### config.mk
export PLATFORM = ihp-sg13g2
export DESIGN_NAME = gpio_in_conditioner
export DESIGN_NICKNAME = d
export VERILOG_FILES = /design/src/rtl/gpio_in_conditioner.sv
export SDC_FILE = /design/constraint.sdc
export NUM_CORES = 1
export LEC_CHECK = 0
export BUFFER_PORTS_ARGS = -buffer_cell sg13g2_buf_2
export CELL_PAD_IN_SITES_DETAIL_PLACEMENT = 1
export CELL_PAD_IN_SITES_GLOBAL_PLACEMENT = 1
export CORE_ASPECT_RATIO = 0.6
export CORE_UTILIZATION = 30
export DETAILED_ROUTE_END_ITERATION = 12
export GPL_TIMING_DRIVEN = 0
export MAX_ROUTING_LAYER = Metal4
export PLACE_DENSITY_LB_ADDON = 0.1
export SETUP_SLACK_MARGIN = 0.4
export SLEW_MARGIN = 10
export SYNTH_ARGS = -nofsm -noshare
export SYNTH_HDL_FRONTEND = slang
export SYNTH_SLANG_ARGS = --single-unit
### constraint.sdc
create_clock -name clk -period 3.6 [get_ports clk]
set_input_delay 0 -clock clk [delete_from_list [all_inputs] [get_ports clk]]
set_output_delay 0 -clock clk [all_outputs]
set_load 0.05 [all_outputs]
### src/rtl/gpio_in_conditioner.sv
`default_nettype none
// ----------------------------------------------------------------------------
// gpio_in_conditioner: synchronise, debounce and edge-detect raw GPIO inputs.
// Optional sticky edge events/irq when GPIO_IN_EDGE_IRQ_EN is defined. Rev 1.0
// ----------------------------------------------------------------------------
module gpio_in_conditioner #(
  parameter int WIDTH       = 32,
  parameter int SYNC_STAGES = 2,
  parameter int DB_CNT_MAX  = 3
) (
  input  logic             clk,
  input  logic             rst,
  input  logic [WIDTH-1:0] raw_in,
  output logic [WIDTH-1:0] gpio_in,
  output logic [WIDTH-1:0] rise,
  output logic [WIDTH-1:0] fall,
  input  logic [WIDTH-1:0] ev_clr,
  output logic [WIDTH-1:0] event_q,
  output logic             irq
);

  localparam int CNT_W = ($clog2(DB_CNT_MAX + 1) < 1) ? 1 : $clog2(DB_CNT_MAX + 1);
  localparam logic [CNT_W-1:0] C_CNT_MAX = CNT_W'(DB_CNT_MAX);

  logic [WIDTH-1:0] r_sync [SYNC_STAGES];
  logic [CNT_W-1:0] r_cnt [WIDTH];
  logic [CNT_W-1:0] w_cnt_next [WIDTH];
  logic [WIDTH-1:0] r_gpio, r_rise, r_fall;
  logic [WIDTH-1:0] w_s, w_gpio_next, w_rise_next, w_fall_next;

  // Pure flop chain: nothing may sit between synchroniser stages.
  always_ff @(posedge clk or posedge rst) begin
    if (rst) begin
      for (int k = 0; k < SYNC_STAGES; k++) r_sync[k] <= '0;
    end else begin
      r_sync[0] <= raw_in;
      for (int k = 1; k < SYNC_STAGES; k++) r_sync[k] <= r_sync[k-1];
    end
  end

  assign w_s = r_sync[SYNC_STAGES-1];

  always_comb begin
    w_gpio_next = r_gpio;
    for (int i = 0; i < WIDTH; i++) begin
      w_cnt_next[i] = '0;
      if (w_s[i] != r_gpio[i]) begin
        if (r_cnt[i] == C_CNT_MAX) w_gpio_next[i] = w_s[i];
        else                       w_cnt_next[i]  = r_cnt[i] + 1'b1;
      end
    end
  end

  assign w_rise_next = w_gpio_next & ~r_gpio;
  assign w_fall_next = ~w_gpio_next & r_gpio;

  always_ff @(posedge clk or posedge rst) begin
    if (rst) begin
      for (int i = 0; i < WIDTH; i++) r_cnt[i] <= '0;
      r_gpio <= '0;
      r_rise <= '0;
      r_fall <= '0;
    end else begin
      for (int i = 0; i < WIDTH; i++) r_cnt[i] <= w_cnt_next[i];
      r_gpio <= w_gpio_next;
      r_rise <= w_rise_next;
      r_fall <= w_fall_next;
    end
  end

  assign gpio_in = r_gpio;
  assign rise    = r_rise;
  assign fall    = r_fall;

`ifdef GPIO_IN_EDGE_IRQ_EN
  logic [WIDTH-1:0] r_event, w_event_next;
  logic             r_irq;

  // Set has priority over a same-edge clear so no event is ever lost.
  assign w_event_next = (r_event & ~ev_clr) | w_rise_next | w_fall_next;

  always_ff @(posedge clk or posedge rst) begin
    if (rst) begin
      r_event <= '0;
      r_irq   <= 1'b0;
    end else begin
      r_event <= w_event_next;
      r_irq   <= |w_event_next;
    end
  end

  assign event_q = r_event;
  assign irq     = r_irq;
`else
  logic w_unused_ev_clr;
  assign w_unused_ev_clr = ^ev_clr;
  assign event_q = '0;
  assign irq     = 1'b0;
`endif

endmodule
`default_nettype wire
## After elaboration in Yosys (flattened, before gate mapping)

Index checks and enable logic that the tools add are counted.

- Add/subtract/negate cells: 32
- $mul: 0
- Div/mod/pow operators: 0
- $lt $le $gt $ge: 0
- Eq/ne operators: 64
- Shifts and indexed selects: 0
- Multiplexer cells: 128
- Bitwise gates (word level): 4
- Reduce and logical (&&, ||, !) cells: 0

Operator list:

| operator | number |
|---|---|
| 2-bit two-way mux | 64 |
| 2-bit by 1-bit adder with 2-bit output (second input constant) | 32 |
| 32-bit bitwise AND | 2 |
| 2-bit == test (second input constant) | 32 |
| 1-bit two-way mux | 64 |
| 32-bit inverter | 2 |
| 1-bit inequality test | 32 |

- Bits in registers: 224
- Bits in latches: 0
- Bits in writable memories: 0
- Memory bits (read-only): 0
- Bits of input ports: 66
- Output and inout bits: 129
- Word-level logic and storage cells: 265
- Memories: 0

## Longest topological paths before layout

Gate-level depths: netlist of run 1.

- Depth in word-level cells: 5
- Mapped depth: 2
- Gate-level depth less buffers: 2

## Worst setup path before layout of run 1

No wires, ideal clock.

- Path kind: register -> register
- Start point: reg r_gpio[26] (netlist: gpio_in[26])
- End point: reg r_cnt[11] in the netlist's numbering
- Library setup time: 122 ps
- Arrival time: 541 ps
- Data required time: 3478 ps
- Slack: 2937 ps
- Cell stages (with the launch flop): 3
- Path buffers: 0
- Period minus slack after synthesis: 663 ps
- Path through: dfrbpq_1 > xnor2_1 > nor2_1

RTL lines:

| item | RTL line | source |
|---|---|---|
| from (decl) | 28 | `logic [WIDTH-1:0] r_gpio, r_rise, r_fall;` |
| from (signal assigned) | 65 | `r_gpio <= w_gpio_next;` |
| to (decl) | 26 | `logic [CNT_W-1:0] r_cnt [WIDTH];` |

==> results of run 1 <==
==> power groups by stage <==
stage               Sequential, W  Combinational [W]  Clock [W]
finish                    0.00443            0.00124    0.00202
CTS                       0.00444            0.00127    0.00207
global route              0.00449            0.00136    0.00216
detailed placement        0.00447            0.00124          0
global placement          0.00446            0.00119          0
floorplan                 0.00477           0.000559          0
==> worst max-delay path, cell delays in order <==
cell and delay, ps:
buf_2 60, inv_2 20, buf_1 200, buf_1 190, buf_1 170, buf_1 230
buf_1 190
==> cell families after synthesis <==
| logic type | after synthesis | synth area share (%) |
|---|---|---|
| XOR/XNOR | 64 | 6.42 |
| buffers and inverters | 98 | 4.10 |
| flip-flops | 224 | 75.8 |
| multiplexers | 32 | 4.01 |
| other | 1 | 0.0501 |
| AND/OR/NAND/NOR | 160 | 9.63 |
==> routing by layer <==
metal,track usage (%),up-vias,part of all wire [%]
Metal4,0,0,0
Metal2,12.0,1934,61
Metal1,-,2481,-
Metal3,6.76,0,39
Metal5,-,-,0
==> what timing repair did <==
item                                   4_1_cts  5_1_grt
endpoints found under the hold margin       32        0
hold buffers                                32        0
setup buffers                                0        0
==> worst max path at each step <==
stage,from,end,slack (ps),cells past startpoint
after CTS,rst,w_s[11],2560,7
after floorplan,rst,fall[0],1470,1
after detailed placement,rst,rise[11],2290,7
after global routing,rst,w_s[11],2460,7
final,rst,r_cnt[41],2630,7
after global placement,rst,fall[11],670,2
==> final cells by class <==
cell class | count | area [sq um]
clock buffer | 33 | 1500
fill | 3032 | 28900
multi-input combinational | 256 | 2900
inverter | 65 | 356
tie | 33 | 240
sequential | 224 | 11000
timing repair buffer | 199 | 1970
buffer | 33 | 240
==> state kept, by name, indices dropped and copies added (netlist names) <==
name / count
fall: 32
r_cnt: 64
r_sync: 32
gpio_in: 32
w_s: 32
rise: 32
==> synth_stat cells <==
cell / n
buf_1: 33
dfrbpq_1: 224
inv_1: 65
mux2_1: 32
nand2_2: 32
nor2_1: 64
nor3_1: 64
tielo: 1
xnor2_1: 64
==> stage by stage <==
step                      power, W  util [%]
after floorplan            0.00533         -
after global placement     0.00565      33.7
after detailed placement   0.00571      34.3
after CTS                  0.00778      38.6
after global routing       0.00801      38.6
final                      0.00769      38.6
==> qor.csv, run 1 <==
stage,metric,value,unit
min_path,min_to,w_s[21],
drt,drc,0,
drt,metal4_wirelength,0,um
setup_path,crit_required,3700,ps
placed_design,gp_congestion,0.609,
timing,setup_viol,0,
setup_path,critPathArrivalTime,1070,ps
yosys,synth-warning-count,1,
floorplan,nWellTaps,0,
global_routing,grt_antenna_before_repair,0,
floorplan,die_width,319,um
clocking,cts_resized,0,
min_path,hp-class,flop to flop,
cells_and_area,drive_gt1_share,23.1,%
yosys,syn_area,14500,sq um
cells_and_area,layout_common_cells,"224 x dfrbpq_1, 129 x buf_2, 71 x buf_1",
cells_and_area,area_delta_synth_final,25.6,%
cells_and_area,fin_area,18200,sq um
power_and_ir_drop,switching_share,22.9,%
setup_path,path_class,input port to async pin,
timing,clock.fmax,1030,MHz
power_and_ir_drop,internal-power,0.00593,W
power_and_ir_drop,netSwitchingPower,0.00176,W
placed_design,place_ws,2290,ps
setup_path,r2r_cells,2,
clocking,cts_buffer_depth,3,
floorplan,num_rows,44,
setup_path,rr_endpoint,gpio_in[14],
power_and_ir_drop,ir_drop,5.72,mV
timing,fin_ws,2630,ps
global_routing,grt.total_usage,6.30,%
drt,wl_per_cell,26.7,um
power_and_ir_drop,p_seq_share,57.6,%
yosys,ys_types,9,
timing,whs,190,ps
setup_path,crit_fanout,8,
drt,drt-vias-per-instance,5.24,
run_status,status,"complete, no violations",
cells_and_area,final_cells,843,
power_and_ir_drop,pwr-share-comb,16.1,%
floorplan,coreArea,47100,sq um
timing,drv_slew,0,
placed_design,portBuffers,129,
cells_and_area,final_common_cell,dfrbpq_1,
timing,fin_crit_sh,27.1,%
timing,drv_fanout,0,
drt,dr_wl_metal3,8890,um
yosys,synth_area_leaders,"dfrbpq_1 76%, xnor2_1 6.4%, mux2_1 4.0%, nor3_1 4.0%, nor2_1 3.2%",
cells_and_area,diodes,0,
timing,slew-limit-headroom,90.4,%
setup_path,reg2reg_from,r_cnt[34],
placed_design,place_area,16200,sq um
power_and_ir_drop,pwr-share-clk,26.2,%
drt,wirelength,22500,um
floorplan,start_util,30.7,%
yosys,yosysTopAreaCell,dfrbpq_1,
setup_path,crit_path_start_kind,input port,
clocking,clock_latency,250,ps
setup_path,r2r_slack,3040,ps
timing,fin_skew,4.80,ps
floorplan,io_pins,195,
clocking,cts.sinks,224,
global_routing,grt_start_max_net_pins,9,
drt,num_vias,4415,
min_path,holdPathStages,0,
power_and_ir_drop,power_density,423,nW/um^2
timing,period_minus_slack,974,ps
clocking,cts-root-buf,buf_16,
timing,setup_tns,0,ps
power_and_ir_drop,power_leakage,1870,nW
yosys,syn_avg_cell_area,25.0,sq um
cells_and_area,nets,911,
min_path,min_from,r_sync[53],
timing,tightest_slew,240,ps
yosys,yosysTopAreaCellShare,75.8,%
clocking,numCtsBuffers,33,
clocking,cts_htree_levels,2,
global_routing,grt_pass1_vias,5072,
placed_design,dp_hpwl,16700,um
yosys,ys_seq_area_share,75.8,%
drt,ant_nets,0,
floorplan,chipHeight,205,um
setup_path,cp-end-kind,async pin,
timing,rsz0062_at_grt,false,
clocking,cts_tree,done,
timing,finalHoldViolCount,0,
global_routing,overflow,0,
drt,drtIter0Drc,163,
clocking,clk_pin_slew,20,ps
yosys,synth-seq-cells,224,
global_routing,grt_pass1_wl,35500,um
floorplan,die_area,65400,sq um
placed_design,dp.cells,778,
drt,drtPass1Iterations,3,
yosys,synth_cells,579,
job,drv_cap,0,
drt,metal2Wirelength,13700,um
Power figures use the tool's default switching activity.
==> run 2, diff against run 1 <==
Settings changed: ABC_AREA set to 1.
Clock period 3.6 ns to 0.8 ns, I/O delays scaled along.
==> run 2 against run 1 <==
Compared with the run above:
- non-clock buffer count rose by 108
- sequential share of layout area shrank 11 points
- synthesized cell count is 11% higher
- global-route usage grew 0.96 points
- flip-flop and latch count unchanged
- combinational power increased to 8.0 times the previous value
- clock skew shrank 1.8 ps
- first-iteration DRC count decreased by 8.6%
- utilization grew 9.3 points
- wire length up 19%
- power grew to 5.1 times the previous value
- sequential power grew to 4.6 times the previous value
- largest cell class unchanged
==> qor.csv, run 2 <==
stage,metric,value,unit
timing,whs,173,ps
yosys,synth-warning-count,1,
power_and_ir_drop,ir_drop,31.1,mV
cells_and_area,fillers,2805,
setup_path,crit_fanout,3,
global_routing,grt_pass1_vias,5917,
cells_and_area,drive_gt1_share,58.4,%
yosys,synth.most_common_cell,dfrbpq_1,
timing,fin_ws,201,ps
timing,fin_crit_sh,74.9,%
drt,drtPass1Iterations,4,
placed_design,portBuffers,129,
cells_and_area,fin_area,22700,sq um
drt,ant_nets,0,
timing,setup_viol,0,
cells_and_area,final_common_cell,dfrbpq_2,
global_routing,grt_pass1_wl,41400,um
global_routing,grt.total_usage,7.26,%
power_and_ir_drop,power_density,1740,nW/um^2
setup_path,cp-end-kind,flop,
yosys,synth_area_leaders,"dfrbpq_1 75%, xnor2_1 6.3%, nor3_1 4.0%, nand2_1 3.2%, nor2_1 3.2%",
clocking,cts_tree,done,
yosys,synth_ff_type,dfrbpq_1,
timing,drv_fanout,0,
floorplan,nWellTaps,0,
clocking,cts-root-buf,buf_16,
cells_and_area,largest_reg_flops,64,
timing,rsz0062_at_grt,true,
timing,clock.fmax,1670,MHz
floorplan,die_width,320,um
floorplan,coreArea,47300,sq um
yosys,synth_cells,643,
drt,metal4_wirelength,43,um
drt,wirelength,26800,um
job,drv_cap,0,
placed_design,place_area,16500,sq um
yosys,ys_seq_area_share,74.9,%
clocking,cts_buffer_depth,3,
clocking,cts_htree_levels,2,
cells_and_area,area_delta_synth_final,54.9,%
clocking,numCtsBuffers,33,
timing,tightest_slew,228,ps
power_and_ir_drop,power_leakage,1710,nW
floorplan,start_util,30.9,%
placed_design,dp_hpwl,18100,um
clocking,clock_latency,250,ps
placed_design,place_ws,-465,ps
run_status,status,"complete, no violations",
drt,drtIter0Drc,149,
setup_path,path_class,flop to flop,
timing,period_minus_slack,599,ps
yosys,yosysTopAreaCellShare,74.9,%
timing,finalHoldViolCount,0,
cells_and_area,nets,1083,
global_routing,grt_start_max_net_pins,9,
drt,num_vias,5191,
drt,metal2Wirelength,16500,um
drt,drc,0,
yosys,syn_area,14700,sq um
yosys,ys_types,10,
setup_path,crit_path_start_kind,flop,
yosys,synth-seq-cells,224,
global_routing,overflow,0,
floorplan,die_area,66000,sq um
cells_and_area,regMostFlops,r_cnt,
drt,dr_wl_metal3,10300,um
timing,fin_skew,3.03,ps
clocking,cts.sinks,224,
yosys,yosys-top-cells-count,"224 x dfrbpq_1, 65 x inv_1",
timing,slew-limit-headroom,90.9,%
cells_and_area,finish.utilization,47.9,%
yosys,yosysTopAreaCell,dfrbpq_1,
floorplan,chipHeight,206,um
cells_and_area,layout_common_cells,"165 x dfrbpq_2, 156 x buf_8, 82 x buf_1",
drt,drt-vias-per-instance,5.11,
drt,wl_per_cell,26.4,um
yosys,syn_avg_cell_area,22.8,sq um
timing,drv_slew,0,
floorplan,io_pins,195,
cells_and_area,diodes,0,
timing,setup_tns,0,ps
setup_path,crit_required,920,ps
global_routing,grt_antenna_before_repair,0,
setup_path,critPathArrivalTime,720,ps
floorplan,num_rows,44,
placed_design,gp_congestion,0.629,
min_path,hp-class,input port to async pin,
clocking,clk_pin_slew,30,ps
==> run 2: cell types whose count changed after synthesis <==
| cell | change |
|---|---|
| nand2_1 | +64 |
| mux2_1 | -32 |
| nand3_1 | +32 |
==> run 2: repair_timing <==
item / in CTS / in global routing
setup endpoints to repair: 472 / 281
hold buffers: 32 / 0
endpoints found under the hold margin: 32 / 0
setup buffers: 79 / 31
gates resized for setup: 504 / 124
pin swaps: 62 / 56
==> run 2: per-stage QoR <==
step           total power [W]  cells
2_1_floorplan           0.0235    675
3_3_place_gp            0.0248    804
3_5_place_dp            0.0253    840
4_1_cts                 0.0383    984
5_1_grt                 0.0410   1015
6_report                0.0394   1015
==> run 2: worst max-delay path: stages (launching register included) <==
cell,delay (ps)
dfrbpq_2,210
buf_8,90
xnor2_1,110
nor2_1,70
==> run 2: power by group <==
group          internal (W)  total, W  switching [W]
Sequential           0.0188    0.0205        0.00171
Clock               0.00600   0.00911        0.00311
Combinational       0.00546   0.00986        0.00440
==> run 2: cell type report <==
class,instances,area (sq um),area share (%)
tie,33,240,1.06
buffer,33,240,1.06
timing repair buffer,307,5270,23.2
multi-input combinational,320,3710,16.3
clock buffer,33,1500,6.60
sequential,224,11300,49.7
inverter,65,464,2.05
==> run 2: final timing paths <==
path	startpoint	to	slack (ps)	depth (start not counted)
max in group asynchronous	rst	fall[26]	410	6
worst min-delay path	rst	r_cnt[45]	170	4
worst max register to register	gpio_in[3]	r_cnt[56]	200	3
min in group clk	r_sync[44]	w_s[12]	190	0
worst max-delay path	gpio_in[3]	r_cnt[56]	200	3
worst min register to register	r_sync[44]	w_s[12]	190	0
==> run 2: per-layer routing <==
metal / track usage [%] / share of wire [%] / vias to the layer above
Metal1: - / - / 2888
Metal2: 14.0 / 62 / 2296
Metal3: 7.68 / 38 / 7
Metal4: 0 / 0.16 / 0
Metal5: - / 0 / -
==> run 2: kinds of logic (layout without fill, tap and decap cells) <==
family	count (synthesis)	after routing	synth area share, %
buf+inv	98	438	4.05
flops	224	224	74.9
xor+xnor	64	64	6.34
other cells	1	33	0.0495
simple gates	256	256	14.7
